--- src/rtl/arb_sched_pkg.sv ---
// Shared types and constants for the KS10 backplane scheduler.
// Requester indices address the [0:2] vectors, so bit 0 is the CPU.
package arb_sched_pkg;

  localparam int WORD_W = 36;
  localparam int N_REQ  = 3;

  typedef logic [1:0]              idx_t;
  typedef logic [0:WORD_W-1]       word_t;
  typedef logic [0:N_REQ-1]        req_vec_t;
  typedef word_t [0:N_REQ-1]       word_vec_t;

  localparam idx_t REQ_CPU = 2'd0;
  localparam idx_t REQ_CSL = 2'd1;
  localparam idx_t REQ_UBA = 2'd2;

  typedef enum logic [1:0] {
    IDLE = 2'd0,
    BUSY = 2'd1,
    DONE = 2'd2
  } state_t;

  function automatic req_vec_t onehot(idx_t i);
    onehot    = '0;
    onehot[i] = 1'b1;
  endfunction

  // First requester found in the order a, b, c wins.
  function automatic req_vec_t pick_first(req_vec_t req, idx_t a, idx_t b, idx_t c);
    pick_first = '0;
    if (req[a])      pick_first[a] = 1'b1;
    else if (req[b]) pick_first[b] = 1'b1;
    else if (req[c]) pick_first[c] = 1'b1;
  endfunction

  function automatic word_t mux3(req_vec_t sel, word_vec_t w);
    return ({WORD_W{sel[REQ_CPU]}} & w[REQ_CPU]) |
           ({WORD_W{sel[REQ_CSL]}} & w[REQ_CSL]) |
           ({WORD_W{sel[REQ_UBA]}} & w[REQ_UBA]);
  endfunction

endpackage

--- src/rtl/arb_sched_if.sv ---
// Bus bundle between the three masters, the memory port and the scheduler.
// master = requesters plus memory; slave = the scheduler itself.
interface arb_sched_if;
  import arb_sched_pkg::*;

  req_vec_t  req;
  word_vec_t req_addr;
  word_vec_t req_wdata;
  req_vec_t  ack;
  word_vec_t req_rdata;

  logic      mem_req;
  logic      mem_ack;
  word_t     mem_rdata;
  word_t     mem_wdata;
  word_t     addr;
  req_vec_t  gnt;
  logic      nxm;

  modport master (
    output req, req_addr, req_wdata, mem_ack, mem_rdata,
    input  ack, req_rdata, mem_req, mem_wdata, addr, gnt, nxm
  );

  modport slave (
    input  req, req_addr, req_wdata, mem_ack, mem_rdata,
    output ack, req_rdata, mem_req, mem_wdata, addr, gnt, nxm
  );

endinterface

--- src/rtl/arb_sched_pick.sv ---
// Combinational winner selection: fixed UBA > CSL > CPU, or round-robin
// where the previous winner drops to lowest priority.
module arb_pick
  import arb_sched_pkg::*;
#(
  parameter bit RR = 1'b0
) (
  input  req_vec_t req,
  input  req_vec_t last,
  output req_vec_t gnt
);

  always_comb begin
    gnt = '0;
    if (!RR)                gnt = pick_first(req, REQ_UBA, REQ_CSL, REQ_CPU);
    else if (last[REQ_CSL]) gnt = pick_first(req, REQ_UBA, REQ_CPU, REQ_CSL);
    else if (last[REQ_UBA]) gnt = pick_first(req, REQ_CPU, REQ_CSL, REQ_UBA);
    else                    gnt = pick_first(req, REQ_CSL, REQ_UBA, REQ_CPU);
  end

endmodule

--- src/rtl/arb_sched.sv ---
// Three-master scheduler for the single KS10 memory port with NXM timeout.
//   state | meaning
//   IDLE  | waiting for any request; grant latches address/data
//   BUSY  | memREQ held, waiting for memACK or timeout
//   DONE  | dead cycle after ack pulse, requests ignored
module arb_sched
  import arb_sched_pkg::*;
#(
  parameter bit RR  = 1'b0,
  parameter int TMO = 64
) (
  input logic        clk,
  input logic        rst,
  arb_sched_if.slave bus
);

  localparam int CNT_W = (TMO > 2) ? $clog2(TMO) : 1;
  localparam logic [CNT_W-1:0] CNT_LAST = CNT_W'(TMO - 1);

  if (TMO < 2) begin : g_bad_tmo
    $error("arb_sched: TMO=%0d is illegal, minimum is 2", TMO);
  end

  state_t           state_q, state_nx;
  req_vec_t         last_q, pick, gnt_q, ack_q;
  logic [CNT_W-1:0] cnt_q;
  logic             timeout, grant_en, finish, to_nxm;
  logic             mem_req_q, nxm_q;
  word_t            addr_q, wdata_q, ret;
  word_vec_t        rdata_q;

  arb_pick #(.RR(RR)) u_pick (
    .req  (bus.req),
    .last (last_q),
    .gnt  (pick)
  );

  assign timeout = (cnt_q == CNT_LAST);
  // A late acknowledge beats the timeout, so data is taken whenever ack is up.
  assign ret     = bus.mem_ack ? bus.mem_rdata : '0;

  always_ff @(posedge clk or negedge rst) begin
    if (!rst) state_q <= IDLE;
    else      state_q <= state_nx;
  end

  always_comb begin
    state_nx = state_q;
    unique case (state_q)
      IDLE:    if (|bus.req) state_nx = BUSY;
      BUSY:    if (bus.mem_ack || timeout) state_nx = DONE;
      DONE:    state_nx = IDLE;
      default: state_nx = IDLE;
    endcase
  end

  always_comb begin
    grant_en = 1'b0;
    finish   = 1'b0;
    to_nxm   = 1'b0;
    unique case (state_q)
      IDLE: grant_en = |bus.req;
      BUSY: begin
        finish = bus.mem_ack | timeout;
        to_nxm = timeout & ~bus.mem_ack;
      end
      default: ;
    endcase
  end

  always_ff @(posedge clk or negedge rst) begin
    if (!rst) begin
      gnt_q     <= '0;
      last_q    <= onehot(REQ_CPU);
      ack_q     <= '0;
      nxm_q     <= 1'b0;
      mem_req_q <= 1'b0;
      cnt_q     <= '0;
      addr_q    <= '0;
      wdata_q   <= '0;
      rdata_q   <= '0;
    end else begin
      ack_q <= '0;
      nxm_q <= 1'b0;
      if (grant_en) begin
        gnt_q     <= pick;
        last_q    <= pick;
        mem_req_q <= 1'b1;
        cnt_q     <= '0;
        addr_q    <= mux3(pick, bus.req_addr);
        wdata_q   <= mux3(pick, bus.req_wdata);
      end else if (finish) begin
        gnt_q     <= '0;
        ack_q     <= gnt_q;
        mem_req_q <= 1'b0;
        nxm_q     <= to_nxm;
        if (gnt_q[REQ_CPU]) rdata_q[REQ_CPU] <= ret;
        if (gnt_q[REQ_CSL]) rdata_q[REQ_CSL] <= ret;
        if (gnt_q[REQ_UBA]) rdata_q[REQ_UBA] <= ret;
      end else if (state_q == BUSY) begin
        cnt_q <= cnt_q + 1'b1;
      end
    end
  end

  assign bus.gnt       = gnt_q;
  assign bus.ack       = ack_q;
  assign bus.nxm       = nxm_q;
  assign bus.mem_req   = mem_req_q;
  assign bus.addr      = addr_q;
  assign bus.mem_wdata = wdata_q;
  assign bus.req_rdata = rdata_q;

endmodule
--- src/flat_wrapper.sv ---
// flat-port wrapper written by rule: the top's interface ports become plain ports
module arb_sched_flat import arb_sched_pkg::*;
#(
  parameter bit RR  = 1'b0,
  parameter int TMO = 64
)
  (clk, rst, bus_req, bus_req_addr, bus_req_wdata, bus_mem_ack, bus_mem_rdata, bus_ack, bus_req_rdata, bus_mem_req, bus_mem_wdata, bus_addr, bus_gnt, bus_nxm);
  arb_sched_if bus_i ();
  input logic clk;
  input logic rst;
  input wire logic [$bits(bus_i.req)-1:0] bus_req;
  input wire logic [$bits(bus_i.req_addr)-1:0] bus_req_addr;
  input wire logic [$bits(bus_i.req_wdata)-1:0] bus_req_wdata;
  input wire logic [$bits(bus_i.mem_ack)-1:0] bus_mem_ack;
  input wire logic [$bits(bus_i.mem_rdata)-1:0] bus_mem_rdata;
  output wire logic [$bits(bus_i.ack)-1:0] bus_ack;
  output wire logic [$bits(bus_i.req_rdata)-1:0] bus_req_rdata;
  output wire logic [$bits(bus_i.mem_req)-1:0] bus_mem_req;
  output wire logic [$bits(bus_i.mem_wdata)-1:0] bus_mem_wdata;
  output wire logic [$bits(bus_i.addr)-1:0] bus_addr;
  output wire logic [$bits(bus_i.gnt)-1:0] bus_gnt;
  output wire logic [$bits(bus_i.nxm)-1:0] bus_nxm;
  assign bus_i.req = bus_req;
  assign bus_i.req_addr = bus_req_addr;
  assign bus_i.req_wdata = bus_req_wdata;
  assign bus_i.mem_ack = bus_mem_ack;
  assign bus_i.mem_rdata = bus_mem_rdata;
  assign bus_ack = bus_i.ack;
  assign bus_req_rdata = bus_i.req_rdata;
  assign bus_mem_req = bus_i.mem_req;
  assign bus_mem_wdata = bus_i.mem_wdata;
  assign bus_addr = bus_i.addr;
  assign bus_gnt = bus_i.gnt;
  assign bus_nxm = bus_i.nxm;
  arb_sched #(.RR(RR), .TMO(TMO)) u_core (.clk(clk), .rst(rst), .bus(bus_i));
endmodule
--- config.mk ---
export PLATFORM = ihp-sg13g2
export DESIGN_NAME = arb_sched_flat
export DESIGN_NICKNAME = d
export VERILOG_FILES = /design/src/rtl/arb_sched_pkg.sv /design/src/rtl/arb_sched_if.sv /design/src/rtl/arb_sched_pick.sv /design/src/rtl/arb_sched.sv /design/src/flat_wrapper.sv
export SDC_FILE = /design/constraint.sdc
export NUM_CORES = 1
export LEC_CHECK = 0
export BUFFER_PORTS_ARGS = -buffer_cell sg13g2_buf_1
export CAP_MARGIN = 10
export CORE_UTILIZATION = 44
export DETAILED_ROUTE_END_ITERATION = 8
export PLACE_DENSITY = 0.78
export SLEW_MARGIN = 20
export SYNTH_ARGS = -nofsm -noshare
export SYNTH_HDL_FRONTEND = slang
export SYNTH_SLANG_ARGS = --single-unit
--- constraint.sdc ---
create_clock -name clk -period 1 [get_ports clk]
set_input_delay 0.15 -clock clk [delete_from_list [all_inputs] [get_ports clk]]
set_output_delay 0.15 -clock clk [all_outputs]
set_load 0.005 [all_outputs]
==> metrics, run 1 <==
Reg2Reg Setup Slack=-0.16 ns; Starting Density=~45%; Final min period=around 1.2 ns; Max VDD drop=about 24 mV; total number of vias=roughly 9100; max-slew violations=0; TritonCTS clock tree=built; reg-to-reg critical path startpoint=u_core.cnt_q[1]$_DFFE_PN0P_; max-cap violation count=0; GRT Overall Usage=11.65%; Clock Tree Root=buf_8; LEAKAGE=approximately 970 nW; reg2reg end=u_core.bus.req_rdata[66]$_DFFE_PN0P_; Post-DRT Antenna Nets=0; H-tree Lvls=5; Data arrival, critical path=about 1.4 ns; Well-Tap Cells=0; Pre-antenna DRT Iters=5; commonest non-fill, non-tap cell in the layout=buf_1; Required @ worst endpoint=between 1 and 1.5 ns; Sink Count=196; failing checks=max-fanout violations, negative setup slack; hold crit path type=input pin to flip-flop; Slew HR=89.97%; Syn Nets=between 1000 and 1500; fin crit share=115.6%; Final Skew=between 0.008 and 0.009 ns; Area Overhead vs Synth=50.66%; Skew-Pair Late Insertion Delay=about 0.37 ns; Port Buf Inserts=~450; number of global-route vias before repair=9571; DR WL Metal4=about 2400 um; clock transition at the registers of the reported paths=approximately 0.030 ns; largest net degree at the start of global routing=17; Worst Setup EP=u_core.bus.req_rdata[66]$_DFFE_PN0P_; R2R depth=8; share of layout cells above drive strength 1=18.11%; status=finished with violations; Std-Cell Rows=50; clock buffer count from CTS=49; Metal3 routed WL=22260 um; DIE AREA=approximately 0.052 mm2; setup ws final=-0.1564 ns; critical path class=flip-flop to flip-flop; Cell variety after synth=23; final setup TNS=-13.30 ns; hpwl dp=approximately 39000 um; initial antenna violation count=0; setup violators final=122; Via density=~6; Hold Violations, Final=0; Setup crit end kind=flip-flop; Slew @ Worst Pin=about 0.25 ns; core area=roughly 0.037 mm2; first-pass GRT wire length=~70000 um; most frequent cells in the layout=buf_1, dfrbpq_1, a21o_1; DP Worst Slack=-0.1951 ns; initial drt markers=666; Avg WL per Cell=33.60 um; fmax=0.8648 GHz; sequential fraction of the synthesis area=a little under 60%; fin nets=between 1500 and 2000; number of I/O pins=446; Avg Cell Area, Syn=~20 um2; synth warn=1; #FFs+latches synth=approximately 200; Vert. Die Dim=229.0 um; grt ovf=0; crit path max fanout=8; Post-route DRC=0; Metal2 wire length=25260 um; Antenna Cells=0; Bufs on Longest Clock Path=3; CP startpoint kind=flip-flop; CP startpoint=u_core.cnt_q[1]$_DFFE_PN0P_; Cells after Synth=around 840; RSZ-0062 raised after global routing=true; Pwr per Cell Area=between 1000 and 1500 mW/mm2; pins over their fanout limit=1; die width=229.0 um; gpl congestion=0.6467; Post-Syn Area=around 0.017 mm2; Routed WL=roughly 50000 um
==> cells by family after synthesis <==
logic type             count (synthesis)  synth area share (%)
AOI/OAI and AO/OA                    266                 20.91
buffers and inverters                 83                 5.060
DFF                                  196                 57.96
and+or+nand+nor                      291                 15.96
muxes                                  1                0.1095
==> report_power, final <==
group          switching, mW  internal [mW]
Sequential              1.27           15.4
Clock                   2.39           4.77
Combinational           4.09           5.78
==> synthesized netlist by cell type <==
library cell | instances | area share [%]
and2_1 | 110 | 6.0
nand2b_1 | 1 | 0.055
mux2_1 | 1 | 0.11
nor4_1 | 1 | 0.066
buf_4 | 4 | 0.35
buf_2 | 30 | 1.6
a221oi_1 | 73 | 6.4
nand2_2 | 1 | 0.066
nand2_1 | 9 | 0.39
or3_1 | 4 | 0.31
nor2_1 | 6 | 0.26
a21o_1 | 180 | 14
buf_8 | 10 | 1.4
dfrbpq_1 | 196 | 58
o21ai_1 | 10 | 0.55
a21oi_1 | 3 | 0.16
inv_1 | 6 | 0.20
and3_1 | 3 | 0.23
nand3_1 | 4 | 0.22
nor3_1 | 76 | 4.2
nor2b_1 | 75 | 4.1
buf_1 | 33 | 1.4
nand4_1 | 1 | 0.066
==> critical path: stages, from the launching register on <==
cell and delay, ns:
dfrbpq_1 0.18, nand4_1 0.15, o21ai_1 0.13, buf_2 0.11, nand3_1 0.07, buf_4 0.11, buf_16 0.09, buf_16 0.07
a21o_1 0.12
==> layer usage <==
layer   vias up  GRT usage, %  part of all wire [%]
Metal5        -             0                 0.034
Metal4        5        0.7424                   4.7
Metal3      310         18.96                    45
Metal2     4363         27.79                    51
Metal1     4461             -                     -
==> worst min-delay path by stage <==
stage                                             start                                    to  slack, ns  depth (start not counted)
floorplan                                           rst           u_core.bus.ack[0]$_DFF_PN0_       0.25                          0
global placement    u_core.bus.req_rdata[5]$_DFFE_PN0P_   u_core.bus.req_rdata[5]$_DFFE_PN0P_       0.30                          1
detailed placement       u_core.bus.mem_req$_DFFE_PN0P_        u_core.bus.mem_req$_DFFE_PN0P_       0.29                          2
CTS                                   bus_req_wdata[19]  u_core.bus.mem_wdata[19]$_DFFE_PN0P_      0.002                          4
global route                          bus_mem_rdata[14]  u_core.bus.req_rdata[50]$_DFFE_PN0P_      0.001                          3
finish                                 bus_mem_rdata[9]  u_core.bus.req_rdata[45]$_DFFE_PN0P_       0.03                          3
==> flip-flops by register name (all words and copies together), names as in the netlist <==
signal	cells
u_core.bus.req_rdata	108
u_core.bus.addr	36
u_core.bus.mem_wdata	36
u_core.cnt_q	6
u_core.bus.ack	3
u_core.bus.gnt	3
u_core.state_q	2
u_core.bus.mem_req	1
u_core.bus.nxm	1
==> through the flow <==
step	utilization [%]	std cells	hold slack [ns]	total power, mW	cell area, um2
floorplan	-	837	0.2470	19.77	16570
global placement	58.53	1404	0.2965	23.93	21400
detailed placement	58.53	1404	0.2939	24.22	21400
CTS	64.26	1479	0.001540	31.68	23490
global route	68.26	1485	0.001450	35.00	24960
finish	68.26	1485	0.03160	33.71	24960
==> cell type report <==
type,count,area (um2)
repair buffers,671,7109
flip-flops and latches,196,9605
clock inverters,4,21.77
fillers,1578,11600
inverters,6,36.29
multi-input cells,558,6673
clock buffers,50,1511
==> what timing repair did <==
item	4_1_cts	5_1_grt
pin swaps	18	66
setup endpoints to repair	178	169
hold buffers	14	1
endpoints found under the hold margin	28	1
gates resized for setup	41	141
setup buffers	7	5
No activity file was read; power rests on OpenSTA's default activity.
==> inputs of run 2 (changes only) <==
--- a/config.mk
+++ b/config.mk
@@ -7,9 +7,11 @@
 export LEC_CHECK = 0
 export BUFFER_PORTS_ARGS = -buffer_cell sg13g2_buf_1
 export CAP_MARGIN = 10
-export CORE_UTILIZATION = 44
+export CORE_UTILIZATION = 45
+export CTS_BUF_LIST = sg13g2_buf_8
 export DETAILED_ROUTE_END_ITERATION = 8
-export PLACE_DENSITY = 0.78
+export PLACE_DENSITY = 0.8
+export RECOVER_POWER = 25
 export SLEW_MARGIN = 20
 export SYNTH_ARGS = -nofsm -noshare
 export SYNTH_HDL_FRONTEND = slang
==> run 2 against run 1 <==
Effect of this change: the flow still finishes with violations (max-fanout violations, negative setup slack); via count hardly changed; critical endpoint is now u_core.bus.req_rdata[51]$_DFFE_PN0P_; register-to-register slack barely moved; critical path type unchanged; sequential share of layout area up 1.6 points; final cell count up 0.88%; routed wire length down 4.1%; flip-flop and latch count stayed put; worst setup slack improved by 0.0021 ns; first-iteration DRC count fell by 13%; fmax grew 0.18%; highest routed layer is now Metal4; utilization decreased by 2.0 points; clock-buffer cell count shrank 1; combinational power shrank 8.2%.
==> metrics, run 2 (synthesis gave the netlist of run 1 again) <==
status=finished with violations; failing checks=max-fanout violations, negative setup slack; initial drt markers=between 500 and 600; Reg2Reg Setup Slack=-0.15 ns; Max VDD drop=approximately 25 mV; most frequent cells in the layout=buf_1, dfrbpq_1, a21o_1; Final Skew=0.007664 ns; Slew @ Worst Pin=between 0.2 and 0.3 ns; reg2reg end=u_core.bus.req_rdata[51]$_DFFE_PN0P_; clock transition at the registers of the reported paths=0.03 ns; Post-DRT Antenna Nets=0; hold slack=between 0.08 and 0.09 ns; fin nets=approximately 1800; hold path start=bus_mem_rdata[25]; setup ws final=-0.1543 ns; GRT Overall Usage=between 10% and 20%; register area=between 0.009 and 0.01 mm2; R2R depth=7; Data arrival, critical path=1.34 ns; setup violators final=115; slowest CP cell=dfrbpq_1; number of I/O pins=446; crit path max fanout=7; clock buffer count from CTS=between 40 and 50; share of layout cells above drive strength 1=between 10% and 20%; first-pass GRT wire length=between 60000 and 70000 um; max-slew violations=0; die width=226.9 um; pins over their fanout limit=1; Std-Cell Rows=50; Setup crit end kind=flip-flop; LEAKAGE=between 900 and 1000 nW; reg-to-reg critical path startpoint=u_core.cnt_q[1]$_DFFE_PN0P_; Post-Layout Cell Count=about 1500; grt ovf=0; number of global-route vias before repair=about 9500; Skew-Pair Late Insertion Delay=slightly above 0.3 ns; Sink Count=196; Antenna Cells=0; Routed WL=between 40000 and 50000 um; TritonCTS clock tree=built; RSZ-0062 raised after global routing=true; Filler cells=roughly 1600; Bufs on Longest Clock Path=3; Post-route DRC=0; Required @ worst endpoint=approximately 1.2 ns; Pre-antenna DRT Iters=4; final setup TNS=-13.62 ns; area of the multi-input gates=between 0.006 and 0.007 mm2; Area Overhead vs Synth=44.76%; worst-path cell chain=nand4_1 > o21ai_1 > buf_1 > nand3_1 > buf_8 > buf_2 > a21o_1; Vert. Die Dim=226.9 um; core area=0.03620 mm2; hpwl dp=38560 um; Slew HR=about nine tenths; H-tree Lvls=5; CP startpoint=u_core.cnt_q[1]$_DFFE_PN0P_; fin crit share=115.4%; total number of vias=roughly 9000; critical path class=flip-flop to flip-flop; initial antenna violation count=0; Finished Core Util=66.25%; Avg WL per Cell=31.94 um; Hold EP=u_core.bus.req_rdata[25]$_DFFE_PN0P_; max FFs per register=roughly 110; Final min period=approximately 1.2 ns; Well-Tap Cells=0; Port Buf Inserts=about 450; largest net degree at the start of global routing=17; max-cap violation count=0; cell area after layout=between 0.02 and 0.025 mm2; cts hold-fix bufs=0; Starting Density=between 40% and 50%; Clock Tree Root=buf_8; dpl cells=1428; Via density=between 6 and 7; placed standard-cell area=0.02152 mm2; fmax=0.8664 GHz; commonest non-fill, non-tap cell in the layout=buf_1; Pwr per Cell Area=1314 mW/mm2; DIE AREA=roughly 0.05 mm2; hold crit path type=input pin to flip-flop; Hold Path Cell Cnt=3; Hold Violations, Final=0; CP startpoint kind=flip-flop; max incr delay on CP=0.18 ns; gpl congestion=approximately 0.65
==> run 2: cell types whose count changed in the layout (fill, tap and decap cells not counted), sizes merged <==
cell | previous run | this run
buf | 706 | 733
dlygate4sd3 | 15 | 0
inv | 10 | 11
==> run 2: power breakdown <==
group          switching, mW  internal, mW
logic                   3.90          5.16
registers               1.28          15.4
clock network           2.17          3.60
total                   7.34          24.2
==> run 2: worst max-delay path by stage <==
stage / end / slack [ns] / cells after the start
floorplan: u_core.bus.req_rdata[100]$_DFFE_PN0P_ / -0.02 / 7
global placement: u_core.bus.addr[7]$_DFFE_PN0P_ / -0.12 / 7
detailed placement: u_core.bus.mem_wdata[2]$_DFFE_PN0P_ / -0.31 / 9
CTS: u_core.bus.req_rdata[35]$_DFFE_PN0P_ / -0.12 / 7
global route: u_core.bus.req_rdata[45]$_DFFE_PN0P_ / -0.22 / 7
finish: u_core.bus.req_rdata[51]$_DFFE_PN0P_ / -0.15 / 7
==> run 2: layer usage <==
metal   wire [um]  vias up  global-route usage [%]
Metal2      23310     4345                   27.34
Metal4       1688        0                  0.1105
Metal5          0        -                       0
Metal3      22850      310                   19.84
Metal1          -     4489                       -
==> run 2: repair_timing <==
item	in CTS	in global routing
setup endpoints to repair	188	186
pin swaps	16	57
gates resized for setup	55	103
setup buffers	6	12
==> run 2: cell type report <==
type,instances,share of cell area [%]
multi-input combinational,558,27.73
sequential,196,40.07
clock buffer,49,4.820
timing repair buffer,684,27.12
clock inverter,5,0.1135
inverter,6,0.1438
==> run 2: metrics by stage <==
stage / total power, mW / setup WS, ns
5_1_grt: 32.72 / -0.2247
3_5_place_dp: 24.23 / -0.3064
3_3_place_gp: 23.93 / -0.1151
6_report: 31.52 / -0.1543
4_1_cts: 30.37 / -0.1225
2_1_floorplan: 19.77 / -0.01589
==> run 2: worst max-delay path, delay by kind of cell (launching register included) <==
family	cells	cell delay, ns
AOI/OAI and AO/OA	2	0.27
DFF	1	0.18
and+or+nand+nor	2	0.26
buffers and inverters	3	0.32
==> inputs of run 3 (changes only) <==
--- a/config.mk
+++ b/config.mk
@@ -10,6 +10,7 @@
 export CORE_UTILIZATION = 45
 export CTS_BUF_LIST = sg13g2_buf_8
 export DETAILED_ROUTE_END_ITERATION = 8
+export HOLD_SLACK_MARGIN = 0.05
 export PLACE_DENSITY = 0.8
 export RECOVER_POWER = 25
 export SLEW_MARGIN = 20
==> constraint.sdc (replaced) <==
create_clock -name clk -period 1 [get_ports clk]
set_input_delay 0 -clock clk [delete_from_list [all_inputs] [get_ports clk]]
set_output_delay 0 -clock clk [all_outputs]
set_load 0.005 [all_outputs]
==> run 3 against run 2 <==
Effect of this change: the flow still finishes with violations (max-fanout violations, negative setup slack); flip-flop and latch count unchanged; via count rose by 27%; hold slack lost 0.048 ns; clock skew grew 0.0026 ns; die area is the same; non-clock buffer count grew 193; routed wire length up 47%; largest power group unchanged; highest routed layer is now Metal5.
==> metrics, run 3 (synthesis gave the netlist of run 1 again) <==
Final min period=1.180 ns; core area=0.03620 mm2; Well-Tap Cells=0; Sink Count=~200; Setup crit end kind=flip-flop; reg2reg end=u_core.bus.req_rdata[83]$_DFFE_PN0P_; final setup TNS=-17.61 ns; Hold Violations, Final=0; number of I/O pins=about 450; placed standard-cell area=0.02133 mm2; Required @ worst endpoint=1.18 ns; initial drt markers=around 1300; first-pass GRT wire length=slightly above 90000 um; Vert. Die Dim=roughly 230 um; Via density=roughly 7; fin crit share=118.0%; cell area after layout=0.02822 mm2; Avg WL per Cell=approximately 42 um; Area Overhead vs Synth=70.36%; Slew @ Worst Pin=0.3254 ns; Clock Tree Root=buf_8; clock transition at the registers of the reported paths=about 0.030 ns; hold slack=slightly below 0.04 ns; max-cap violation count=0; number of global-route vias before repair=about 11000; Finished Core Util=between 70 and 80%; Pre-antenna DRT Iters=5; CP startpoint kind=flip-flop; Routed WL=approximately 70000 um; reg-to-reg critical path startpoint=u_core.cnt_q[2]$_DFFE_PN0P_; CP startpoint=u_core.cnt_q[2]$_DFFE_PN0P_; Slew HR=about 87%; status=finished with violations; Max VDD drop=about 30 mV; crit path max fanout=7; CP bufs+invs=2; hold path start=bus_req_wdata[68]; clock buffer count from CTS=49; largest net degree at the start of global routing=17; Skew-Pair Late Insertion Delay=about 0.32 ns; H-tree Lvls=5; max incr delay on CP=0.19 ns; hold crit path type=input pin to flip-flop; LEAKAGE=853.2 nW; fin nets=1946; critical path class=flip-flop to flip-flop; Final Skew=just over 0.01 ns; failing checks=max-fanout violations, negative setup slack; max-slew violations=0; Std-Cell Rows=50; Antenna Cells=0; max FFs per register=around 110; total number of vias=approximately 12000; Port Buf Inserts=445; fmax=0.8477 GHz; Data arrival, critical path=1.36 ns; Starting Density=a little under half; Hold Path Cell Cnt=4; grt ovf=0; pins over their fanout limit=1; Pwr per Cell Area=approximately 1200 mW/mm2; crit-path leading delay family=compound AO/OA/AOI/OAI gates; RSZ-0062 raised after global routing=true; share of layout cells above drive strength 1=between 15 and 20%; Hold EP=u_core.bus.mem_wdata[32]$_DFFE_PN0P_; worst-path cell chain=nand4_1 > o21ai_1 > nand3_1 > buf_4 > buf_1 > a21o_1; Post-route DRC=0; Post-DRT Antenna Nets=0; gpl congestion=0.6456; initial antenna violation count=0; hpwl dp=approximately 38000 um; slowest CP cell=o21ai_1; Worst path depth=6; most frequent cells in the layout=buf_1, dlygate4sd3_1, dfrbpq_1; commonest non-fill, non-tap cell in the layout=buf_1; GRT Overall Usage=16.26%; Reg2Reg Setup Slack=-0.18 ns; setup ws final=-0.1796 ns; R2R depth=6; setup violators final=170; Bufs on Longest Clock Path=3; DIE AREA=0.05147 mm2; die width=226.9 um; TritonCTS clock tree=built
## run 3: cell count changes in the layout (fill, tap and decap cells not counted), sizes merged
cell	delta
buf	-19
dlygate4sd3	+212
## run 3: worst reg2reg max path: cells and delay by family (launching register included)
kind / cells / stage delay [ns]
buffers and inverters: 2 / 0.25
DFF: 1 / 0.18
and+or+nand+nor: 2 / 0.30
AOI/OAI and AO/OA: 2 / 0.32
## run 3: where the power goes
part / internal, mW / switching [mW]
sequential: 15.4 / 1.56
combinational: 6.78 / 4.93
clock: 3.61 / 2.37
## run 3: final cells by class
cell class	instances	area (um2)
Timing Repair Buffer	877	10720
Sequential cell	196	9607
Fill cell	1129	7976
Multi-Input combinational cell	558	6662
Clock buffer	49	1156
Inverter	6	45.36
Clock inverter	5	27.22
## run 3: worst max-delay path by stage
| stage | endpoint | slack (ns) |
|---|---|---|
| after CTS | u_core.bus.req_rdata[58]$_DFFE_PN0P_ | -0.16 |
| after detailed placement | u_core.bus.req_rdata[61]$_DFFE_PN0P_ | -0.17 |
| after global placement | u_core.bus.req_rdata[61]$_DFFE_PN0P_ | -0.11 |
| after global routing | u_core.bus.req_rdata[83]$_DFFE_PN0P_ | -0.25 |
| after floorplan | u_core.bus.req_rdata[100]$_DFFE_PN0P_ | -0.02 |
| final | u_core.bus.req_rdata[83]$_DFFE_PN0P_ | -0.18 |
## run 3: stage by stage
stage | total power, mW | worst slack, ns | cells
5_1_grt | 35.69 | -0.2505 | 1691
2_1_floorplan | 19.77 | -0.01589 | 837
3_5_place_dp | 24.11 | -0.1669 | 1406
6_report | 34.65 | -0.1796 | 1691
4_1_cts | 30.82 | -0.1614 | 1689
3_3_place_gp | 23.83 | -0.1149 | 1405
## run 3: metal layers
layer | wire [um] | track usage, %
Metal3 | 28080 | 23.30
Metal4 | 10470 | 4.112
Metal5 | 441 | 0.08138
Metal2 | 31560 | 39.68
## run 3: repair_timing
action | in CTS | in global routing
hold buffers | 228 | 1
endpoints found under the setup margin | 178 | 192
setup buffers | 1 | 18
pin swaps | 11 | 83
endpoints found under the hold margin | 184 | 1
resized for setup | 48 | 178
